===== src/rtl/mad_result_scheduler_if.sv =====
// Result-path bundle between the block-matching engine and the result scheduler.
// The master modport drives search control and candidates; the slave modport returns the serial result.
interface mad_result_scheduler_if #(
  parameter int COORD_W = 8,
  parameter int MAD_W   = 12
);
  logic               block_start;
  logic               cand_valid;
  logic [COORD_W-1:0] coordinate;
  logic [MAD_W-1:0]   mad;
  logic               block_end;
  logic               serialport;
  logic               busy;
  logic               overrun;

  modport master (
    output block_start, cand_valid, coordinate, mad, block_end,
    input  serialport, busy, overrun
  );

  modport slave (
    input  block_start, cand_valid, coordinate, mad, block_end,
    output serialport, busy, overrun
  );
endinterface


===== src/rtl/mad_result_scheduler.sv =====
// Tracks the minimum-MAD candidate of a search and sends {coordinate, mad} as a framed serial word.
// Optional macro PARITY_EN inserts an even-parity bit between the last data bit and the stop bit.
module mad_result_scheduler #(
  parameter int COORD_W      = 8,
  parameter int MAD_W        = 12,
  parameter int CLKS_PER_BIT = 4
) (
  input logic                   clk,
  input logic                   rst_n,
  mad_result_scheduler_if.slave bus
);

  localparam int DATA_W = COORD_W + MAD_W;
`ifdef PARITY_EN
  localparam int PAR_W = 1;
`else
  localparam int PAR_W = 0;
`endif
  localparam int FRAME_W = DATA_W + 2 + PAR_W;
  localparam int BIT_CW  = $clog2(FRAME_W);
  localparam int CLK_CW  = (CLKS_PER_BIT > 1) ? $clog2(CLKS_PER_BIT) : 1;
  localparam logic [BIT_CW-1:0] LAST_BIT = BIT_CW'(FRAME_W - 1);
  localparam logic [CLK_CW-1:0] LAST_CLK = CLK_CW'(CLKS_PER_BIT - 1);

  typedef enum logic [1:0] {IDLE, SEARCH, SHIFT} state_t;

  state_t             state;
  logic [COORD_W-1:0] best_coord;
  logic [MAD_W-1:0]   best_mad;
  logic [FRAME_W-2:0] shift_reg;
  logic [BIT_CW-1:0]  bit_cnt;
  logic [CLK_CW-1:0]  clk_cnt;
  logic               serial_q;
  logic               busy_q;
  logic               overrun_q;

  logic               cand_better;
  logic [DATA_W-1:0]  final_word;
  logic [FRAME_W-1:0] frame;

  // A candidate arriving together with block_end still competes for the final word.
  always_comb begin
    cand_better = bus.cand_valid && (bus.mad < best_mad);
    final_word  = cand_better ? {bus.coordinate, bus.mad} : {best_coord, best_mad};
`ifdef PARITY_EN
    frame = {1'b0, final_word, ^final_word, 1'b1};
`else
    frame = {1'b0, final_word, 1'b1};
`endif
  end

  always_ff @(posedge clk or negedge rst_n) begin
    if (!rst_n) begin
      state      <= IDLE;
      best_coord <= '0;
      best_mad   <= '1;
      shift_reg  <= '0;
      bit_cnt    <= '0;
      clk_cnt    <= '0;
      serial_q   <= 1'b1;
      busy_q     <= 1'b0;
      overrun_q  <= 1'b0;
    end else begin
      overrun_q <= 1'b0;
      case (state)
        IDLE: begin
          if (bus.block_start) begin
            best_coord <= '0;
            best_mad   <= '1;
            state      <= SEARCH;
          end
        end
        SEARCH: begin
          if (bus.block_start) begin
            best_coord <= '0;
            best_mad   <= '1;
          end else if (bus.block_end) begin
            {best_coord, best_mad} <= final_word;
            serial_q  <= frame[FRAME_W-1];
            shift_reg <= frame[FRAME_W-2:0];
            bit_cnt   <= '0;
            clk_cnt   <= '0;
            busy_q    <= 1'b1;
            state     <= SHIFT;
          end else if (cand_better) begin
            best_coord <= bus.coordinate;
            best_mad   <= bus.mad;
          end
        end
        SHIFT: begin
          overrun_q <= bus.block_start | bus.block_end;
          if (clk_cnt == LAST_CLK) begin
            clk_cnt <= '0;
            if (bit_cnt == LAST_BIT) begin
              bit_cnt  <= '0;
              serial_q <= 1'b1;
              busy_q   <= 1'b0;
              state    <= IDLE;
            end else begin
              bit_cnt   <= bit_cnt + 1'b1;
              serial_q  <= shift_reg[FRAME_W-2];
              shift_reg <= {shift_reg[FRAME_W-3:0], 1'b0};
            end
          end else begin
            clk_cnt <= clk_cnt + 1'b1;
          end
        end
        default: state <= IDLE;
      endcase
    end
  end

  assign bus.serialport = serial_q;
  assign bus.busy       = busy_q;
  assign bus.overrun    = overrun_q;

endmodule


===== src/flat_wrapper.sv =====
// flat-port wrapper written by rule: the top's interface ports become plain ports
module mad_result_scheduler_flat 
#(
  parameter int COORD_W      = 8,
  parameter int MAD_W        = 12,
  parameter int CLKS_PER_BIT = 4
)
  (clk, rst_n, bus_block_start, bus_cand_valid, bus_coordinate, bus_mad, bus_block_end, bus_serialport, bus_busy, bus_overrun);
  mad_result_scheduler_if #(.COORD_W(COORD_W), .MAD_W(MAD_W)) bus_i ();
  input logic clk;
  input logic rst_n;
  input wire logic [$bits(bus_i.block_start)-1:0] bus_block_start;
  input wire logic [$bits(bus_i.cand_valid)-1:0] bus_cand_valid;
  input wire logic [$bits(bus_i.coordinate)-1:0] bus_coordinate;
  input wire logic [$bits(bus_i.mad)-1:0] bus_mad;
  input wire logic [$bits(bus_i.block_end)-1:0] bus_block_end;
  output wire logic [$bits(bus_i.serialport)-1:0] bus_serialport;
  output wire logic [$bits(bus_i.busy)-1:0] bus_busy;
  output wire logic [$bits(bus_i.overrun)-1:0] bus_overrun;
  assign bus_i.block_start = bus_block_start;
  assign bus_i.cand_valid = bus_cand_valid;
  assign bus_i.coordinate = bus_coordinate;
  assign bus_i.mad = bus_mad;
  assign bus_i.block_end = bus_block_end;
  assign bus_serialport = bus_i.serialport;
  assign bus_busy = bus_i.busy;
  assign bus_overrun = bus_i.overrun;
  mad_result_scheduler #(.COORD_W(COORD_W), .MAD_W(MAD_W), .CLKS_PER_BIT(CLKS_PER_BIT)) u_core (.clk(clk), .rst_n(rst_n), .bus(bus_i));
endmodule

===== config.mk =====
export PLATFORM = ihp-sg13g2
export DESIGN_NAME = mad_result_scheduler_flat
export DESIGN_NICKNAME = d
export VERILOG_FILES = /design/src/rtl/mad_result_scheduler_if.sv /design/src/rtl/mad_result_scheduler.sv /design/src/flat_wrapper.sv
export SDC_FILE = /design/constraint.sdc
export NUM_CORES = 1
export LEC_CHECK = 0
export BUFFER_PORTS_ARGS = -buffer_cell sg13g2_buf_2
export CAP_MARGIN = 20
export CORE_UTILIZATION = 45
export DETAILED_ROUTE_END_ITERATION = 7
export PLACE_DENSITY_LB_ADDON = 0.2
export SETUP_SLACK_MARGIN = 0.15
export SYNTH_ARGS = -nofsm -noshare
export SYNTH_HDL_FRONTEND = slang
export SYNTH_SLANG_ARGS = --single-unit

===== constraint.sdc =====
create_clock -name clk -period 1.7 [get_ports clk]
set_input_delay 0.255 -clock clk [delete_from_list [all_inputs] [get_ports clk]]
set_output_delay 0.255 -clock clk [all_outputs]
set_load 0.01 [all_outputs]

===== ihp-sg13g2_excerpts/config.mk =====
# From ihp-sg13g2/config.mk (excerpt)
# A value set with ?= is a default, which the design's own settings replace.
export DONT_USE_CELLS += \
sg13g2_lgcp_1 \
sg13g2_sighold \
sg13g2_slgcp_1 \
sg13g2_dfrbp_2
export CORE_MARGIN ?= 17.5
export PLACE_DENSITY ?= 0.65
export MIN_ROUTING_LAYER    ?= Metal2
export MAX_ROUTING_LAYER    ?= Metal5

===== ihp-sg13g2_excerpts/tech.lef =====
# From ihp-sg13g2/lef/sg13g2_tech.lef (excerpt)
LAYER Metal2
  TYPE ROUTING ;
  DIRECTION VERTICAL ;
  PITCH 0.48 ;
  WIDTH 0.20 ;
END Metal2
LAYER Metal3
  TYPE ROUTING ;
  DIRECTION HORIZONTAL ;
  PITCH 0.42 ;
  WIDTH 0.20 ;
END Metal3
LAYER Metal4
  TYPE ROUTING ;
  DIRECTION VERTICAL ;
  PITCH 0.48 ;
  WIDTH 0.20 ;
END Metal4
LAYER Metal5
  TYPE ROUTING ;
  DIRECTION HORIZONTAL ;
  PITCH 0.42 ;
  WIDTH 0.20 ;
END Metal5
# From ihp-sg13g2/lef/sg13g2_stdcell.lef (excerpt)
SITE CoreSite
  CLASS CORE ;
  SIZE 0.48 BY 3.78 ;
END CoreSite

===== ihp-sg13g2_excerpts/setRC.tcl =====
# From ihp-sg13g2/setRC.tcl (excerpt)
# kohm/um and pF/um, for estimates until the routed wires are extracted.
set_layer_rc -layer Metal2 -resistance 2.53519E-03 -capacitance 1.69121E-04
set_layer_rc -layer Metal3 -resistance 1.54329E-03 -capacitance 1.82832E-04
set_layer_rc -layer Metal4 -resistance 6.31424E-04 -capacitance 1.66454E-04
set_layer_rc -layer Metal5 -resistance 6.84051E-04 -capacitance 8.57431E-05
set_wire_rc -signal -resistance 2.07259E-03 -capacitance 1.73072E-04
set_wire_rc -clock -resistance 2.48603E-03 -capacitance 1.44812E-04

===== ihp-sg13g2_excerpts/cells.lib =====
/* An excerpt, not the whole library; the values are those that the flow read. It holds, for a
   selection of cell families, the type with the most total area after synthesis of run 1. It also
   covers part of the worst setup path after layout of run 1. Some of that path's arcs have their
   delay table, with only the index points near the path's slews and loads. The other tables are
   samples, cut to their first index points. Other cells, attributes and tables are omitted. */
/* ihp-sg13g2/lib/sg13g2_stdcell_typ_1p20V_25C.lib */
library (sg13g2_stdcell_typ_1p20V_25C) {
  delay_model : table_lookup;
  capacitive_load_unit (1,pf);
  leakage_power_unit : "1pW";
  time_unit : "1ns";
  voltage_unit : "1V";
  nom_temperature : 25;
  nom_voltage : 1.2;
  operating_conditions (sg13g2_stdcell_typ_1p20V_25C) {
    process : 1;
    temperature : 25;
    voltage : 1.2;
  }
  lu_table_template (TIMING_DELAY_7x7ds1) {
    variable_1 : input_net_transition;
    variable_2 : total_output_net_capacitance;
  }
  power_lut_template (passive_POWER_7x1ds1) {
    variable_1 : input_transition_time;
  }
  cell (sg13g2_a21o_1) {
    area : 12.7008;
    cell_leakage_power : 158.296;
    pin (X) {
      direction : "output";
      function : "((A1*A2)+B1)";
    }
    pin (A1) {
      direction : "input";
      capacitance : 0.00271758;
    }
    pin (A2) {
      direction : "input";
      capacitance : 0.00280734;
    }
    pin (B1) {
      direction : "input";
      capacitance : 0.00263163;
    }
  }
  cell (sg13g2_and2_1) {
    area : 9.072;
    pin (X) {
      direction : "output";
      function : "(A*B)";
      timing () {
        related_pin : "A";
        timing_sense : positive_unate;
        timing_type : combinational;
        cell_fall (TIMING_DELAY_7x7ds1) {
          index_1 ("0.0186, 0.0966");
          index_2 ("0.001, 0.0234");
          values ( \
            "0.0563805, 0.112298", \
            "0.0899375, 0.147249" \
          );
        }
      }
    }
    pin (A) {
      direction : "input";
      capacitance : 0.00254256;
    }
    pin (B) {
      direction : "input";
      capacitance : 0.00253612;
    }
  }
  cell (sg13g2_buf_1) {
    area : 7.2576;
    pin (X) {
      direction : "output";
      function : "A";
      timing () {
        related_pin : "A";
        timing_sense : positive_unate;
        timing_type : combinational;
        cell_rise (TIMING_DELAY_7x7ds1) {
          index_1 ("0.0186, 0.0966");
          index_2 ("0.001, 0.0234");
          values ( \
            "0.0497009, 0.115315", \
            "0.0829743, 0.149228" \
          );
        }
      }
    }
    pin (A) {
      direction : "input";
      capacitance : 0.00226339;
    }
  }
  cell (sg13g2_dfrbpq_1) {
    area : 48.9888;
    cell_leakage_power : 510.516;
    pin (Q) {
      direction : "output";
      function : "IQ";
      timing () {
        related_pin : "CLK";
        timing_sense : non_unate;
        timing_type : rising_edge;
        cell_fall (TIMING_DELAY_7x7ds1) {
          index_1 ("0.0186, 0.0966, 0.174");
          index_2 ("0.001, 0.0234, 0.039");
          values ( \
            "0.154285, 0.209118, 0.243731", \
            "0.191894, 0.246853, 0.281603", \
            "0.217177, 0.272107, 0.306819" \
          );
        }
      }
    }
    pin (CLK) {
      direction : "input";
      capacitance : 0.00276968;
      internal_power () {
        rise_power (passive_POWER_7x1ds1) {
          index_1 ("0.0186, 0.0966, 0.174");
          values ( \
            "0.0110468, 0.0106605, 0.0106869" \
          );
        }
      }
    }
    pin (D) {
      direction : "input";
      capacitance : 0.00141962;
    }
    pin (RESET_B) {
      direction : "input";
      capacitance : 0.00508666;
    }
    ff (IQ,IQN) {
      clear : "RESET_B'";
      clocked_on : "CLK";
      next_state : "D";
    }
  }
  cell (sg13g2_nand3_1) {
    area : 9.072;
    cell_leakage_power : 87.1848;
    pin (Y) {
      direction : "output";
      function : "!(A*B*C)";
    }
    pin (A) {
      direction : "input";
      capacitance : 0.00287977;
    }
    pin (B) {
      direction : "input";
      capacitance : 0.00300949;
    }
    pin (C) {
      direction : "input";
      capacitance : 0.00297917;
    }
  }
  cell (sg13g2_nand4_1) {
    area : 10.8864;
    pin (Y) {
      direction : "output";
      function : "!(A*B*C*D)";
      timing () {
        related_pin : "A";
        timing_sense : negative_unate;
        timing_type : combinational;
        cell_fall (TIMING_DELAY_7x7ds1) {
          index_1 ("0.0186, 0.0966");
          index_2 ("0.001, 0.0234");
          values ( \
            "0.0571422, 0.23621", \
            "0.0832838, 0.269501" \
          );
        }
      }
    }
    pin (A) {
      direction : "input";
      capacitance : 0.00287103;
    }
    pin (B) {
      direction : "input";
      capacitance : 0.00301034;
    }
    pin (C) {
      direction : "input";
      capacitance : 0.00302907;
    }
    pin (D) {
      direction : "input";
      capacitance : 0.00299934;
    }
  }
  cell (sg13g2_nor3_1) {
    area : 9.072;
    cell_leakage_power : 95.0841;
    pin (Y) {
      direction : "output";
      function : "!(A+B+C)";
    }
    pin (A) {
      direction : "input";
      capacitance : 0.00301098;
    }
    pin (B) {
      direction : "input";
      capacitance : 0.00302226;
    }
    pin (C) {
      direction : "input";
      capacitance : 0.00289876;
    }
  }
  cell (sg13g2_nor3_2) {
    area : 16.3296;
    pin (Y) {
      direction : "output";
      function : "!(A+B+C)";
      timing () {
        related_pin : "A";
        timing_sense : negative_unate;
        timing_type : combinational;
        cell_rise (TIMING_DELAY_7x7ds1) {
          index_1 ("0.0186, 0.0966");
          index_2 ("0.001, 0.0468");
          values ( \
            "0.0698204, 0.274513", \
            "0.0948904, 0.301871" \
          );
        }
      }
    }
    pin (A) {
      direction : "input";
      capacitance : 0.00575969;
    }
    pin (B) {
      direction : "input";
      capacitance : 0.0057518;
    }
    pin (C) {
      direction : "input";
      capacitance : 0.00557185;
    }
  }
  cell (sg13g2_o21ai_1) {
    area : 9.072;
    cell_leakage_power : 126.64;
    pin (Y) {
      direction : "output";
      function : "!((A1+A2)*B1)";
      timing () {
        related_pin : "A2";
        timing_sense : negative_unate;
        timing_type : combinational;
        cell_rise (TIMING_DELAY_7x7ds1) {
          index_1 ("0.0186, 0.0966");
          index_2 ("0.001, 0.0234");
          values ( \
            "0.0584838, 0.216364", \
            "0.0878974, 0.251992" \
          );
        }
      }
    }
    pin (A1) {
      direction : "input";
      capacitance : 0.00337155;
    }
    pin (A2) {
      direction : "input";
      capacitance : 0.0033406;
    }
    pin (B1) {
      direction : "input";
      capacitance : 0.00320963;
    }
  }
  cell (sg13g2_or3_1) {
    area : 12.7008;
    pin (X) {
      direction : "output";
      function : "(A+B+C)";
      timing () {
        related_pin : "C";
        timing_sense : positive_unate;
        timing_type : combinational;
        cell_rise (TIMING_DELAY_7x7ds1) {
          index_1 ("0.0966, 0.174");
          index_2 ("0.001, 0.0234");
          values ( \
            "0.0926472, 0.159668", \
            "0.11542, 0.183625" \
          );
        }
      }
    }
    pin (A) {
      direction : "input";
      capacitance : 0.00259423;
    }
    pin (B) {
      direction : "input";
      capacitance : 0.00252763;
    }
    pin (C) {
      direction : "input";
      capacitance : 0.00240308;
    }
  }
}

Word level (Yosys, flattened, before mapping)
Cells that the tools add are included.
{"block": "word_totals", "reg_bits": 53, "in_bits": 25, "elab_cells": 76}
{"block": "op_classes", "n_addsub": 2, "order_cmp": 1, "n_eq_ne": 11, "mux": 42, "bitwise": 1, "n_reduce_logical": 10}
{"cell": "$mux 21", "n": 4}
{"cell": "$mux 12", "n": 4}
{"cell": "$pmux 21 s2", "n": 1}
{"cell": "$mux 8", "n": 4}
{"cell": "$pmux 12 s2", "n": 1}
{"cell": "$mux 20", "n": 1}
{"cell": "$mux 5", "n": 4}
{"cell": "$mux 2", "n": 8}
{"cell": "$pmux 8 s2", "n": 1}
{"cell": "$reduce_and 5->1", "n": 3}
{"cell": "$lt 12x12->1", "n": 1}
{"cell": "$pmux 5 s2", "n": 1}
{"cell": "$mux 1", "n": 9}
{"cell": "$ne 2x2->1 const B", "n": 4}
{"cell": "$pmux 2 s3", "n": 1}
{"cell": "$reduce_and 3->1", "n": 2}
{"cell": "$add 5x1->5 const B", "n": 1}
{"cell": "$eq 5x5->1 const B", "n": 1}
{"cell": "$eq 2x2->1 const B", "n": 2}
{"cell": "$ne 2x1->1 const B", "n": 2}
{"cell": "$ne 4x3->1 const B", "n": 1}
{"cell": "$pmux 1 s2", "n": 2}
{"cell": "$pmux 2 s2", "n": 1}
{"cell": "$reduce_and 4->1", "n": 1}
{"cell": "6 further kinds", "n": 7}

Longest topological paths before layout
Gate-level depths: netlist of run 1.
{"block": "logic_depth", "ltp_word": 6, "ltp_mapped": 9, "ltp_nobuf": 7}

Least setup slack after synthesis of run 1
Ideal clock, no wire load.
{"block": "synth_timing", "kind": "in2reg", "from": "in bus_mad[9]", "to": "reg u_core.best_mad[0]", "t_arrival_ns": 1.144, "setup_slack_ns": 0.437, "stages": 9, "n_path_buf": 2, "cell_sequence": "and2_1 nand2b_1 nor3_2 and3_1 a22oi_1 buf_4 a21o_1 buf_4 a21o_1"}
{"block": "synth_between", "elab_chain_cells": 6}
{"element": "from (decl)", "line_no": "flat_wrapper.sv:15", "rtl": "input wire logic [$bits(bus_i.mad)-1:0] bus_mad;"}
{"element": "$lt 12x12->1 *", "line_no": "mad_result_scheduler.sv:43", "rtl": "cand_better = bus.cand_valid && (bus.mad < best_mad);"}
{"element": "$logic_and 1x1->1 *", "line_no": "mad_result_scheduler.sv:43"}
{"element": "$mux 20", "line_no": "mad_result_scheduler.sv:44", "rtl": "final_word = cand_better ? {bus.coordinate, bus.mad} : {best_coord, best_mad};"}
{"element": "$mux 12", "line_no": "mad_result_scheduler.sv:77", "rtl": "end else if (bus.block_end) begin"}
{"element": "$mux 12", "line_no": "mad_result_scheduler.sv:74", "rtl": "if (bus.block_start) begin"}
{"element": "$pmux 12 s2", "line_no": "mad_result_scheduler.sv:65", "rtl": "case (state)"}
{"element": "to (signal assigned)", "line_no": "mad_result_scheduler.sv:78", "rtl": "{best_coord, best_mad} <= final_word;"}
{"element": "to (signal assigned)", "line_no": "mad_result_scheduler.sv:87", "rtl": "best_mad <= bus.mad;"}
{"element": "to (decl)", "line_no": "mad_result_scheduler.sv:29", "rtl": "logic [MAD_W-1:0] best_mad;"}
Mark *: on every way between the ends. The rest lies on a longest branch, timed or not.
A chain may end at the register's enable or synchronous reset.

Final worst setup path of run 1
{"block": "layout_timing", "from": "reg u_core.best_mad[9]", "to": "reg u_core.shift_reg[1]"}
{"block": "layout_between", "elab_chain_cells": 6}
{"element": "$lt 12x12->1", "line_no": "mad_result_scheduler.sv:43"}
{"element": "$logic_and 1x1->1", "line_no": "mad_result_scheduler.sv:43"}
{"element": "$mux 20", "line_no": "mad_result_scheduler.sv:44"}
{"element": "$mux 21", "line_no": "mad_result_scheduler.sv:77"}
{"element": "$mux 21", "line_no": "mad_result_scheduler.sv:74"}
{"element": "$pmux 21 s2", "line_no": "mad_result_scheduler.sv:65"}
{"element": "to (signal assigned)", "line_no": "mad_result_scheduler.sv:80", "rtl": "shift_reg <= frame[FRAME_W-2:0];"}
{"element": "to (signal assigned)", "line_no": "mad_result_scheduler.sv:102", "rtl": "shift_reg <= {shift_reg[FRAME_W-3:0], 1'b0};"}
{"element": "to (decl)", "line_no": "mad_result_scheduler.sv:30", "rtl": "logic [FRAME_W-2:0] shift_reg;"}
Every way passes these cells. The select of a mux whose other input is x is not followed.

Cells and area after synthesis of run 1, for the excerpt's cell types
{"lib_cell": "dfrbpq_1", "n": 53, "area_um2": 2596.4}
{"lib_cell": "nand3_1", "n": 52, "area_um2": 471.7}
{"lib_cell": "a21o_1", "n": 18, "area_um2": 228.6}
{"lib_cell": "o21ai_1", "n": 21, "area_um2": 190.5}
{"lib_cell": "nand4_1", "n": 15, "area_um2": 163.3}
{"lib_cell": "nor3_1", "n": 15, "area_um2": 136.1}
{"lib_cell": "buf_1", "n": 14, "area_um2": 101.6}
{"lib_cell": "or3_1", "n": 7, "area_um2": 88.9}
{"lib_cell": "and2_1", "n": 5, "area_um2": 45.4}
{"lib_cell": "nor3_2", "n": 1, "area_um2": 16.3}
{"lib_cell": "other types (19)", "n": 150, "area_um2": 1395.0}
{"lib_cell": "total", "n": 351, "area_um2": 5433.9}

Worst setup path after layout of run 1, arc by arc
With extracted wires. A load is pins plus wire; the timer also models wire resistance, so a delay can differ from the table's value at that load.
{"block": "layout_launch", "kind": "reg2reg", "launch_clk_at_ns": 0.2361}
{"lib_cell": "dfrbpq_1", "arc": "CLK->Q", "edges": "rise->fall", "input_wire_delay_ns": 0.0000, "input_transition_ns": 0.0517, "load_cap_pF": 0.0180, "arc_delay_ns": 0.2118}
{"lib_cell": "and2_1", "arc": "A->X", "edges": "fall->fall", "input_wire_delay_ns": 0.0001, "input_transition_ns": 0.0631, "load_cap_pF": 0.0078, "arc_delay_ns": 0.0928}
{"lib_cell": "nand2b_1", "arc": "A_N->Y", "edges": "fall->fall", "input_wire_delay_ns": 0.0001, "input_transition_ns": 0.0346, "load_cap_pF": 0.0097, "arc_delay_ns": 0.1066}
{"lib_cell": "nor3_2", "arc": "A->Y", "edges": "fall->rise", "input_wire_delay_ns": 0.0000, "input_transition_ns": 0.0718, "load_cap_pF": 0.0111, "arc_delay_ns": 0.1324}
{"lib_cell": "nand3_1", "arc": "C->Y", "edges": "rise->fall", "input_wire_delay_ns": 0.0001, "input_transition_ns": 0.1043, "load_cap_pF": 0.0039, "arc_delay_ns": 0.1030}
{"lib_cell": "o21ai_1", "arc": "A2->Y", "edges": "fall->rise", "input_wire_delay_ns": 0.0000, "input_transition_ns": 0.0691, "load_cap_pF": 0.0104, "arc_delay_ns": 0.1455}
{"lib_cell": "buf_2", "arc": "A->X", "edges": "rise->rise", "input_wire_delay_ns": 0.0000, "input_transition_ns": 0.1371, "load_cap_pF": 0.0379, "arc_delay_ns": 0.1638}
{"lib_cell": "buf_1", "arc": "A->X", "edges": "rise->rise", "input_wire_delay_ns": 0.0006, "input_transition_ns": 0.0880, "load_cap_pF": 0.0220, "arc_delay_ns": 0.1413}
{"lib_cell": "or3_1", "arc": "C->X", "edges": "rise->rise", "input_wire_delay_ns": 0.0003, "input_transition_ns": 0.0974, "load_cap_pF": 0.0069, "arc_delay_ns": 0.1105}
{"lib_cell": "nand4_1", "arc": "A->Y", "edges": "rise->fall", "input_wire_delay_ns": 0.0001, "input_transition_ns": 0.0417, "load_cap_pF": 0.0024, "arc_delay_ns": 0.0762}
{"block": "layout_capture", "t_arrival_ns": 1.5215, "t_required_ns": 1.8107, "setup_slack_ns": 0.2892}

==> results of run 1 <==
worst paths after layout:
kind                                                  from                                to  cells after the start  slack [ns]
max                         u_core.best_mad[9]$_DFFE_PN1P_   u_core.shift_reg[1]$_DFFE_PN0P_                      9        0.29
min                                                  rst_n    u_core.best_mad[1]$_DFFE_PN1P_                      1        0.22
max reg2reg                 u_core.best_mad[9]$_DFFE_PN1P_   u_core.shift_reg[1]$_DFFE_PN0P_                      9        0.29
min reg2reg                u_core.shift_reg[0]$_DFFE_PN0P_   u_core.shift_reg[0]$_DFFE_PN0P_                      2        0.31
max in group asynchronous                            rst_n  u_core.shift_reg[15]$_DFFE_PN0P_                      3        0.99
min in group clk                                bus_mad[5]    u_core.best_mad[5]$_DFFE_PN1P_                      3        0.22
per-layer routing:
metal   part of all wire  vias up
Metal4             0.029        0
Metal2              0.51     1165
Metal5                 0        -
Metal1                 -     1381
Metal3              0.46       53
final cells by class:
cell class,instances,area [µm²]
multi-input combinational,261,2550
fill,678,5610
inverter,13,70.8
sequential,53,2600
timing repair buffer,72,608
clock buffer,9,131
clock inverter,3,16.3
worst max-delay path: stages, from the launching register on:
cell      delay (ns)
dfrbpq_1        0.21
and2_1          0.09
nand2b_1        0.11
nor3_2          0.13
nand3_1         0.10
o21ai_1         0.15
buf_2           0.16
buf_1           0.14
or3_1           0.11
nand4_1         0.08
power groups by stage:
| stage | clock, mW | combinational (mW) | sequential, mW |
|---|---|---|---|
| floorplan | 0 | 0.543 | 2.36 |
| global placement | 0 | 0.693 | 2.40 |
| detailed placement | 0 | 0.714 | 2.41 |
| CTS | 0.499 | 0.716 | 2.39 |
| global route | 0.548 | 0.813 | 2.42 |
| finish | 0.476 | 0.727 | 2.39 |
cells in the mapped netlist, drive strengths merged:
library cell,count,share of area
a221oi,2,0.0053
a22oi,6,0.012
a21o,18,0.042
xnor2,5,0.013
nand2b,18,0.030
xor2,2,0.0053
a21oi,6,0.010
and2,5,0.0083
dfrbpq,53,0.48
mux2,5,0.017
or3,7,0.016
buf,24,0.039
nand3,52,0.087
nand3b,8,0.019
nor2,17,0.024
o21ai,21,0.035
nand2,38,0.051
nor3,16,0.028
and4,1,0.0027
or2,11,0.018
nand4,15,0.030
nor2b,4,0.0067
inv,13,0.013
and3,3,0.0070
nor4,1,0.0020
per-stage QoR:
step           area (µm²)  total power [mW]  instances
4_1_cts              5960              3.60        410
2_1_floorplan        5430              2.90        351
6_report             5970              3.59        411
5_1_grt              5970              3.78        411
3_3_place_gp         5810              3.10        398
3_5_place_dp         5810              3.13        398
logic make-up after synthesis:
| kind of cell | Yosys count | share of synthesized area |
|---|---|---|
| flops | 53 | 0.478 |
| compound gates | 53 | 0.104 |
| buf+inv | 37 | 0.0524 |
| simple gates | 196 | 0.330 |
| mux | 5 | 0.0167 |
| xor+xnor | 7 | 0.0187 |
repair_timing:
| item | in CTS | in global routing |
|---|---|---|
| setup buffers | 0 | 1 |
| resized for setup | 0 | 6 |
| setup endpoints to repair | 0 | 21 |
==> summary.txt, run 1 <==
Power and ir drop
  – Max VDD drop: 0.00551 V
  – Psw: 0.831 mW
  – Combinational power share: 0.202
  – Internal power: 2.76 mW
  – Reg power frac: 0.665
  – Switching Fraction: 0.231
  – Clock power frac: 0.132
  – Pleak: 376 nW
  – Cell Pwr Density: 601 nW/µm²

Global routing
  – Grt Metal4 use: 0
  – Metal3 Use GR: 0.107
  – Vias in the first global route: 2612
  – GRT Max-Usage Layer: Metal2
  – Remaining global-route overflow: 0
  – Largest net degree at the start of global routing: 9
  – Initial antenna violation count: 0
  – Total GRT Usage: 0.0653
  – Metal2 Resource Use GR: 0.161
  – First-pass GRT wire length: 15800 µm

Floorplan
  – Core Area: 11600 µm²
  – Initial Util: 0.469
  – Standard-cell row count: 28
  – N_taps: 0
  – I/O Pins: 28
  – Die area: 21000 µm²
  – Die height: 145 µm
  – Die W: 145 µm

Detailed routing
  – Initial DRC count: 128
  – Vias/cell: 6.32
  – Wire length on Metal2: 4930 µm
  – Routed via count: 2599
  – DR pass1 iterations: 4
  – DR WL/cell: 23.6 µm
  – Final ANT Viol Nets: 0
  – DRC violations left: 0
  – Metal3 WL post-DR: 4480 µm
  – Routed wl Metal4: 278 µm
  – Routed wire length: 9680 µm

Timing
  – Max_slew headroom: 0.900
  – Setup ws final: 0.289 ns
  – WHS: 0.220 ns
  – Clk_skew: 0.00419 ns
  – Slew Viols, Final: 0
  – Worst Tran Pin Value: 0.252 ns
  – FMAX: 709 MHz
  – Fin. Hold Viols: 0
  – Final period utilization: 0.830
  – RSZ-0062 raised after global routing: false
  – Setup tns final: 0 ns
  – Pins over their fanout limit: 0
  – # setup viols final: 0
  – Minimum clock period: 1.41 ns

Critical path
  – WP data arrival: 1.52 ns
  – Startpoint types: register
  – Critical path endpoint category: register
  – CP Class: reg2reg
  – Critical Path Fanout Max: 7
  – Required @ worst endpoint: 1.81 ns

Final layout
  – Layout Area Growth over Synthesis: 9.95%
  – Max reg flops: 21
  – Diode count: 0
  – Commonest non-fill, non-tap cell in the layout: dfrbpq_1
  – Layout Nets: 435
  – Layout Utilization: 0.516
  – Share of cells above drive strength 1: 0.124
  – Commonest non-fill, non-tap cells in the layout: 53 x dfrbpq_1, 52 x nand3_1, 38 x nand2_1, 38 x buf_2, 33 x buf_1

Synthesis
  – Synthesis Warnings: 1
  – Mapped Nets: 376
  – Sequential share of the synthesized area: 0.478
  – Synth Cell Area: 5430 µm²
  – Average size of a mapped cell: 15.5 µm²
  – Synth unique cells: 29
  – Yosys reg bits: 53
  – Mapped Cells: 351

Run
  – Max_cap viols: 0

Clocking
  – Worst skew pair latency: 0.24 ns
  – Clock Sinks: 53
  – CTS root buf: buf_4
  – Hold_buf cts: 0
  – Max Root-Sink Buffers: 2
  – Total CTS buffers: 9
  – H-tree lvl count: 3
  – CTS tree: done
  – Clk slew on worst S/H paths: 0.05 ns

Worst hold path
  – Hold WC Path Type: in2async

Status
  – Status: finished clean

Place
  – Routability cong.: 0.471
  – Placement Setup Slack: 0.112 ns
  – Post-DP HPWL: 7380 µm
  – Port bufs: 27
No activity file was read; power rests on OpenSTA's default activity.
==> inputs of run 2 (changes only) <==
==> constraint.sdc (replaced) <==
create_clock -name clk -period 1.4 [get_ports clk]
set_input_delay 0.21 -clock clk [delete_from_list [all_inputs] [get_ports clk]]
set_output_delay 0.21 -clock clk [all_outputs]
set_load 0.01 [all_outputs]
==> run 2 against run 1 <==
Utilization grew 5.5 points. Clock skew grew 0.0015 ns. Sequential power grew 22%. Highest routed layer unchanged. Clock power grew 21%. Non-clock buffer count grew 29. Sequential share of layout area shrank 3.9 points. Final cell count grew 7.1%. Critical path depth is the same. Via count grew 3.7%. Critical endpoint is now u_core.best_mad[9]$_DFFE_PN1P_.
==> summary.txt, run 2 (same netlist as run 1, synthesis figures left out) <==
Floorplan
  – Core Area: 11600 µm² (unchanged)
  – Standard-cell row count: 28 (unchanged)
  – I/O Pins: 28 (unchanged)
  – Die area: 21000 µm² (unchanged)
  – Die height: 145 µm (unchanged)
  – Initial Util: 0.469 (unchanged)
  – Die W: 145 µm (unchanged)
  – N_taps: 0 (unchanged)

Clocking
  – Total CTS buffers: 9 (unchanged)
  – Worst skew pair latency: 0.23 ns (about the same)
  – CTS root buf: buf_4
  – Hold_buf cts: 0 (unchanged)
  – Max Root-Sink Buffers: 2 (unchanged)
  – H-tree lvl count: 3 (unchanged)
  – Clock Sinks: 53 (unchanged)
  – Clk slew on worst S/H paths: 0.05 ns (about the same)
  – CTS tree: done

Timing
  – Max_slew headroom: 0.899 (about the same)
  – Worst Tran Pin Value: 0.254 ns (+0.00174 ns)
  – Pins over their fanout limit: 0 (unchanged)
  – # setup viols final: 0 (unchanged)
  – Slew Viols, Final: 0 (unchanged)
  – WHS: 0.177 ns (-0.0435 ns)
  – Minimum clock period: 1.37 ns (-0.0415 ns)
  – Clk_skew: 0.00566 ns (+0.00147 ns)
  – RSZ-0062 raised after global routing: true
  – Final period utilization: 0.978 (+0.148)
  – Fin. Hold Viols: 0 (unchanged)
  – FMAX: 730 MHz (+3.0%)

Critical path
  – CP Class: reg2reg
  – Startpoint types: register
  – Required @ worst endpoint: 1.52 ns (-0.29 ns)
  – Largest stage delay on the critical path: 0.21 ns (about the same)
  – Critical path's slowest cell: dfrbpq_2
  – WP data arrival: 1.49 ns (-0.03 ns)
  – Critical path buffers and inverters: 2 (unchanged)
  – CP cell instances: xnor2_1, nor3_2, a22oi_1, buf_1, and3_1, a22oi_1, a21o_1, buf_2, a21o_1
  – CP top delay family: compound AO/OA/AOI/OAI gates
  – Critical Path Fanout Max: 5 (-2)
  – Critical path endpoint category: register

Status
  – Status: finished clean

Detailed routing
  – DRC violations left: 0 (unchanged)
  – Vias/cell: 6.13 (-3.1%)
  – Routed wire length: 10100 µm (+4.5%)
  – DR pass1 iterations: 4 (unchanged)
  – Routed via count: 2696 (+3.7%)
  – Final ANT Viol Nets: 0 (unchanged)
  – DR WL/cell: 23.0 µm (-2.4%)
  – Initial DRC count: 107 (-16%)

Global routing
  – Total GRT Usage: 0.0662 (+0.000896)
  – Vias in the first global route: 2847 (+9.0%)
  – Largest net degree at the start of global routing: 9 (unchanged)
  – Remaining global-route overflow: 0 (unchanged)
  – First-pass GRT wire length: 16600 µm (+4.6%)
  – Initial antenna violation count: 0 (unchanged)

Worst hold path
  – Hold WC Path Type: in2reg

Power and ir drop
  – Clock power frac: 0.122 (-0.010)
  – Pleak: 347 nW (-7.6%)
  – Reg power frac: 0.617 (-0.048)
  – Internal power: 3.62 mW (+31%)
  – Cell Pwr Density: 713 nW/µm² (+19%)
  – Switching Fraction: 0.231 (about the same)
  – Psw: 1.09 mW (+31%)
  – Combinational power share: 0.261 (+0.059)
  – Max VDD drop: 0.0107 V (+94%)

Place
  – Cell count after placement: 408 (+2.5%)
  – Port bufs: 27 (unchanged)
  – Post-DP HPWL: 7550 µm (+2.4%)
  – Routability cong.: 0.471 (about the same)

Final layout
  – Max reg flops: 21 (unchanged)
  – Layout Nets: 464 (+6.7%)
  – Layout Area Growth over Synthesis: 21.6%
  – FILL cells: 641 (-5.5%)
  – Final cell count without fillers: 440 (+7.1%)
  – Commonest non-fill, non-tap cell in the layout: nand3_1
  – Commonest non-fill, non-tap cells in the layout: 52 x nand3_1, 48 x buf_1, 43 x dfrbpq_1, 39 x buf_2, 35 x nand2_1
  – Share of cells above drive strength 1: 0.214 (+0.0895)
  – Diode count: 0 (unchanged)

Run
  – Max_cap viols: 0 (unchanged)
-- run 2: cell types whose count changed in the layout (fill, tap and decap cells not counted), sizes merged --
cell  delta
buf     +29
-- run 2: what timing repair did --
item                                    in CTS  in global routing
gates resized for setup                     31                 18
endpoints found under the hold margin        0                  0
endpoints found under the setup margin      36                 43
setup buffers                               16                  4
pin swaps                                   23                 30
-- run 2: worst paths after layout --
path,slack [ns],start,cells after the start,endpoint
worst min-delay path,0.18,bus_mad[5],3,u_core.best_mad[5]$_DFFE_PN1P_
min in group asynchronous,0.22,rst_n,1,u_core.shift_reg[6]$_DFFE_PN0P_
worst min register to register,0.31,u_core.shift_reg[12]$_DFFE_PN0P_,2,u_core.shift_reg[12]$_DFFE_PN0P_
worst max-delay path,0.03,u_core.best_mad[2]$_DFFE_PN1P_,9,u_core.best_mad[9]$_DFFE_PN1P_
worst max register to register,0.03,u_core.best_mad[2]$_DFFE_PN1P_,9,u_core.best_mad[9]$_DFFE_PN1P_
max in group asynchronous,0.76,rst_n,3,u_core.shift_reg[0]$_DFFE_PN0P_
-- run 2: cell type report --
class	instances	area (µm²)	share of cell area
Sequential cell	53	2610	0.396
Clock inverter	3	16.3	0.00247
Multi-Input combinational cell	261	2670	0.405
Clock buffer	9	131	0.0198
Timing Repair Buffer	101	1100	0.167
Inverter	13	70.8	0.0107
-- run 2: metal layers --
metal | GRT usage | up-vias | wire (µm)
Metal1 | - | 1447 | -
Metal4 | 0 | 0 | 171
Metal3 | 0.111 | 45 | 4650
Metal2 | 0.160 | 1204 | 5300
Metal5 | 0 | - | 0
-- run 2: metrics by stage --
| stage | total power, mW | setup TNS (ns) | setup slack, ns | utilization | area, µm² |
|---|---|---|---|---|---|
| 2_1_floorplan | 3.53 | 0 | 0.182 | - | 5430 |
| 3_3_place_gp | 3.85 | -0.0223 | -0.00587 | 0.515 | 5960 |
| 3_5_place_dp | 3.87 | -0.246 | -0.0236 | 0.515 | 5960 |
| 4_1_cts | 4.59 | 0 | 0.102 | 0.553 | 6410 |
| 5_1_grt | 4.93 | -0.860 | -0.0630 | 0.570 | 6610 |
| 6_report | 4.71 | 0 | 0.0307 | 0.570 | 6610 |
-- run 2: power groups by stage --
| stage | registers, mW | logic (mW) | clock network (mW) |
|---|---|---|---|
| floorplan | 2.87 | 0.659 | 0 |
| detailed placement | 2.93 | 0.946 | 0 |
| global route | 2.94 | 1.35 | 0.640 |
| CTS | 2.90 | 1.10 | 0.587 |
| finish | 2.91 | 1.23 | 0.576 |
| global placement | 2.92 | 0.928 | 0 |
-- run 2: tightest hold or removal path, stage by stage --
cell	delay, ns
buf_2	0.06
nor3_2	0.03
a21o_1	0.07
==> inputs of run 3 (changes only) <==
--- a/config.mk
+++ b/config.mk
@@ -9,7 +9,7 @@
 export CAP_MARGIN = 20
 export CORE_UTILIZATION = 45
 export DETAILED_ROUTE_END_ITERATION = 7
-export PLACE_DENSITY_LB_ADDON = 0.2
+export PLACE_DENSITY = 0.71
 export SETUP_SLACK_MARGIN = 0.15
 export SYNTH_ARGS = -nofsm -noshare
 export SYNTH_HDL_FRONTEND = slang
==> run 3 against run 2 <==
Routed wire length rose by 0.22%. Sequential power is essentially flat. Clock power is essentially flat. Sequential cell count is the same. Utilization down 1.2 points. Maximum frequency is 3.2% higher. Largest cell class unchanged.
==> summary.txt, run 3 (same netlist as run 1, synthesis figures left out) <==
Status
  – Status: finished clean

Timing
  – FMAX: 753 MHz (+3.2%)
  – # setup viols final: 0 (unchanged)
  – Fin. Hold Viols: 0 (unchanged)
  – WHS: 0.183 ns (+0.00648 ns)
  – Setup tns final: 0 ns (unchanged)
  – Final period utilization: 0.948 (-0.0299)
  – Slew Viols, Final: 0 (unchanged)
  – RSZ-0062 raised after global routing: true
  – Max_slew headroom: 0.903 (+0.00418)
  – Clk_skew: 0.00824 ns (+0.00258 ns)
  – Setup ws final: 0.0726 ns (+0.0419 ns)
  – Pins over their fanout limit: 0 (unchanged)
  – Minimum clock period: 1.33 ns (-0.0419 ns)
  – Worst Tran Pin Value: 0.243 ns (-0.0105 ns)

Detailed routing
  – DRC violations left: 0 (unchanged)
  – DR WL/cell: 23.1 µm (+0.45%)
  – DR pass1 iterations: 6 (+2)
  – Initial DRC count: 129 (+21%)
  – Vias/cell: 6.29 (+2.7%)
  – Routed wire length: 10100 µm (+0.22%)
  – Final ANT Viol Nets: 0 (unchanged)
  – Routed via count: 2763 (+2.5%)

Global routing
  – Total GRT Usage: 0.0679 (+0.00170)
  – Initial antenna violation count: 0 (unchanged)
  – Largest net degree at the start of global routing: 9 (unchanged)
  – First-pass GRT wire length: 16800 µm (+1.2%)
  – Vias in the first global route: 2860 (+0.46%)
  – Remaining global-route overflow: 0 (unchanged)

Place
  – Post-DP Area: 5880 µm² (-1.3%)
  – Port bufs: 27 (unchanged)
  – Placement Setup Slack: -0.0684 ns (-0.0448 ns)
  – Post-DP HPWL: 7460 µm (-1.2%)
  – Routability cong.: 0.485 (+2.9%)

Clocking
  – CTS tree: done
  – Clk slew on worst S/H paths: 0.06 ns (about the same)
  – Clock Sinks: 53 (unchanged)
  – Max Root-Sink Buffers: 2 (unchanged)
  – H-tree lvl count: 3 (unchanged)
  – Total CTS buffers: 9 (unchanged)
  – Worst skew pair latency: 0.24 ns (about the same)
  – Hold_buf cts: 0 (unchanged)
  – CTS root buf: buf_4

Critical path
  – CP cell instances: buf_8, inv_4, a221oi_1, o21ai_1, and2_1, a22oi_1, buf_2, buf_8, or2_1, nand3_1
  – Critical path's slowest cell: dfrbpq_2
  – Startpoint types: register
  – Crit-path most repeated cell: buf_8
  – CP Class: reg2reg
  – Minimum setup slack among reg-to-reg paths: 0.07 ns (+0.04 ns)
  – Largest stage delay on the critical path: 0.22 ns (about the same)
  – CP top delay family: compound AO/OA/AOI/OAI gates
  – Critical Path Fanout Max: 5 (unchanged)
  – WP data arrival: 1.44 ns (-0.05 ns)
  – Critical path endpoint category: register
  – Critical path buffers and inverters: 4 (+2)
  – Required @ worst endpoint: 1.51 ns (about the same)

Floorplan
  – Initial Util: 0.469 (unchanged)
  – I/O Pins: 28 (unchanged)
  – Standard-cell row count: 28 (unchanged)
  – Die W: 145 µm (unchanged)
  – Die area: 21000 µm² (unchanged)
  – N_taps: 0 (unchanged)
  – Core Area: 11600 µm² (unchanged)
  – Die height: 145 µm (unchanged)

Final layout
  – Share of cells above drive strength 1: 0.205 (-0.00862)
  – Commonest non-fill, non-tap cell in the layout: nand3_1
  – Layout Utilization: 0.559 (-0.0117)
  – Final instance area: 6470 µm² (-2.1%)
  – Layout Nets: 463 (-0.22%)
  – Layout Area Growth over Synthesis: 19.1%
  – Commonest non-fill, non-tap cells in the layout: 52 x nand3_1, 48 x buf_1, 42 x dfrbpq_1, 38 x nand2_1, 38 x buf_2
  – Diode count: 0 (unchanged)
  – Max reg flops: 21 (unchanged)

Run
  – Max_cap viols: 0 (unchanged)

Power and ir drop
  – Cell Pwr Density: 711 nW/µm² (-0.27%)
  – Max VDD drop: 0.00916 V (-14%)
  – Pleak: 357 nW (+2.8%)

Worst hold path
  – Hold WC Path Type: in2reg
run 3: cell count changes in the layout (fill, tap and decap cells not counted), moves of 3 or more:
cell     previous run  this run
buf_16              4         0
nand2_1            35        38
nand2_2             3         0
nor3_1              3         6
nor3_2             13        10
run 3: where the power goes:
part,total (mW),switching [mW],internal (mW)
registers,2.90,0.201,2.70
clock network,0.579,0.334,0.244
logic,1.12,0.531,0.590
total,4.60,1.07,3.54
run 3: what timing repair did:
item                       in CTS  in global routing
pin swaps                      16                 31
gates resized for setup        28                 20
setup endpoints to repair      38                 41
setup buffers                  22                  4
cloned                          0                  0
run 3: worst paths after layout:
kind / from / endpoint / cells after the start
setup / recovery: u_core.best_mad[2]$_DFFE_PN1P_ / u_core.best_coord[0]$_DFFE_PN0P_ / 10
hold / removal: bus_mad[5] / u_core.best_mad[5]$_DFFE_PN1P_ / 3
setup reg to reg: u_core.best_mad[2]$_DFFE_PN1P_ / u_core.best_coord[0]$_DFFE_PN0P_ / 10
hold reg to reg: u_core.shift_reg[0]$_DFFE_PN0P_ / u_core.shift_reg[0]$_DFFE_PN0P_ / 2
max in group asynchronous: rst_n / u_core.best_coord[5]$_DFFE_PN0P_ / 3
min in group asynchronous: rst_n / u_core.best_mad[3]$_DFFE_PN1P_ / 1
run 3: per-layer routing:
| metal | track usage | vias up | wire, µm |
|---|---|---|---|
| Metal2 | 0.171 | 1257 | 5390 |
| Metal5 | 0 | - | 0 |
| Metal1 | - | 1446 | - |
| Metal4 | 0 | 0 | 302 |
| Metal3 | 0.108 | 60 | 4450 |
run 3: metrics by stage:
stage | instances | total power, mW
3_5_place_dp | 401 | 3.84
4_1_cts | 435 | 4.53
2_1_floorplan | 351 | 3.53
5_1_grt | 439 | 4.84
6_report | 439 | 4.60
3_3_place_gp | 401 | 3.79
run 3: layout make-up:
class / count / area, µm²
Fill cell: 627 / 5110
Clock inverter: 3 / 16.3
Inverter: 13 / 76.2
Sequential cell: 53 / 2620
Timing Repair Buffer: 100 / 987
Multi-Input combinational cell: 261 / 2640
Clock buffer: 9 / 131
run 3: worst register-to-register path: cells and delay by family, from the launching register on:
family | cells | stage delay (ns)
compound gates | 3 | 0.38
buf+inv | 4 | 0.35
simple gates | 3 | 0.26
flops | 1 | 0.22
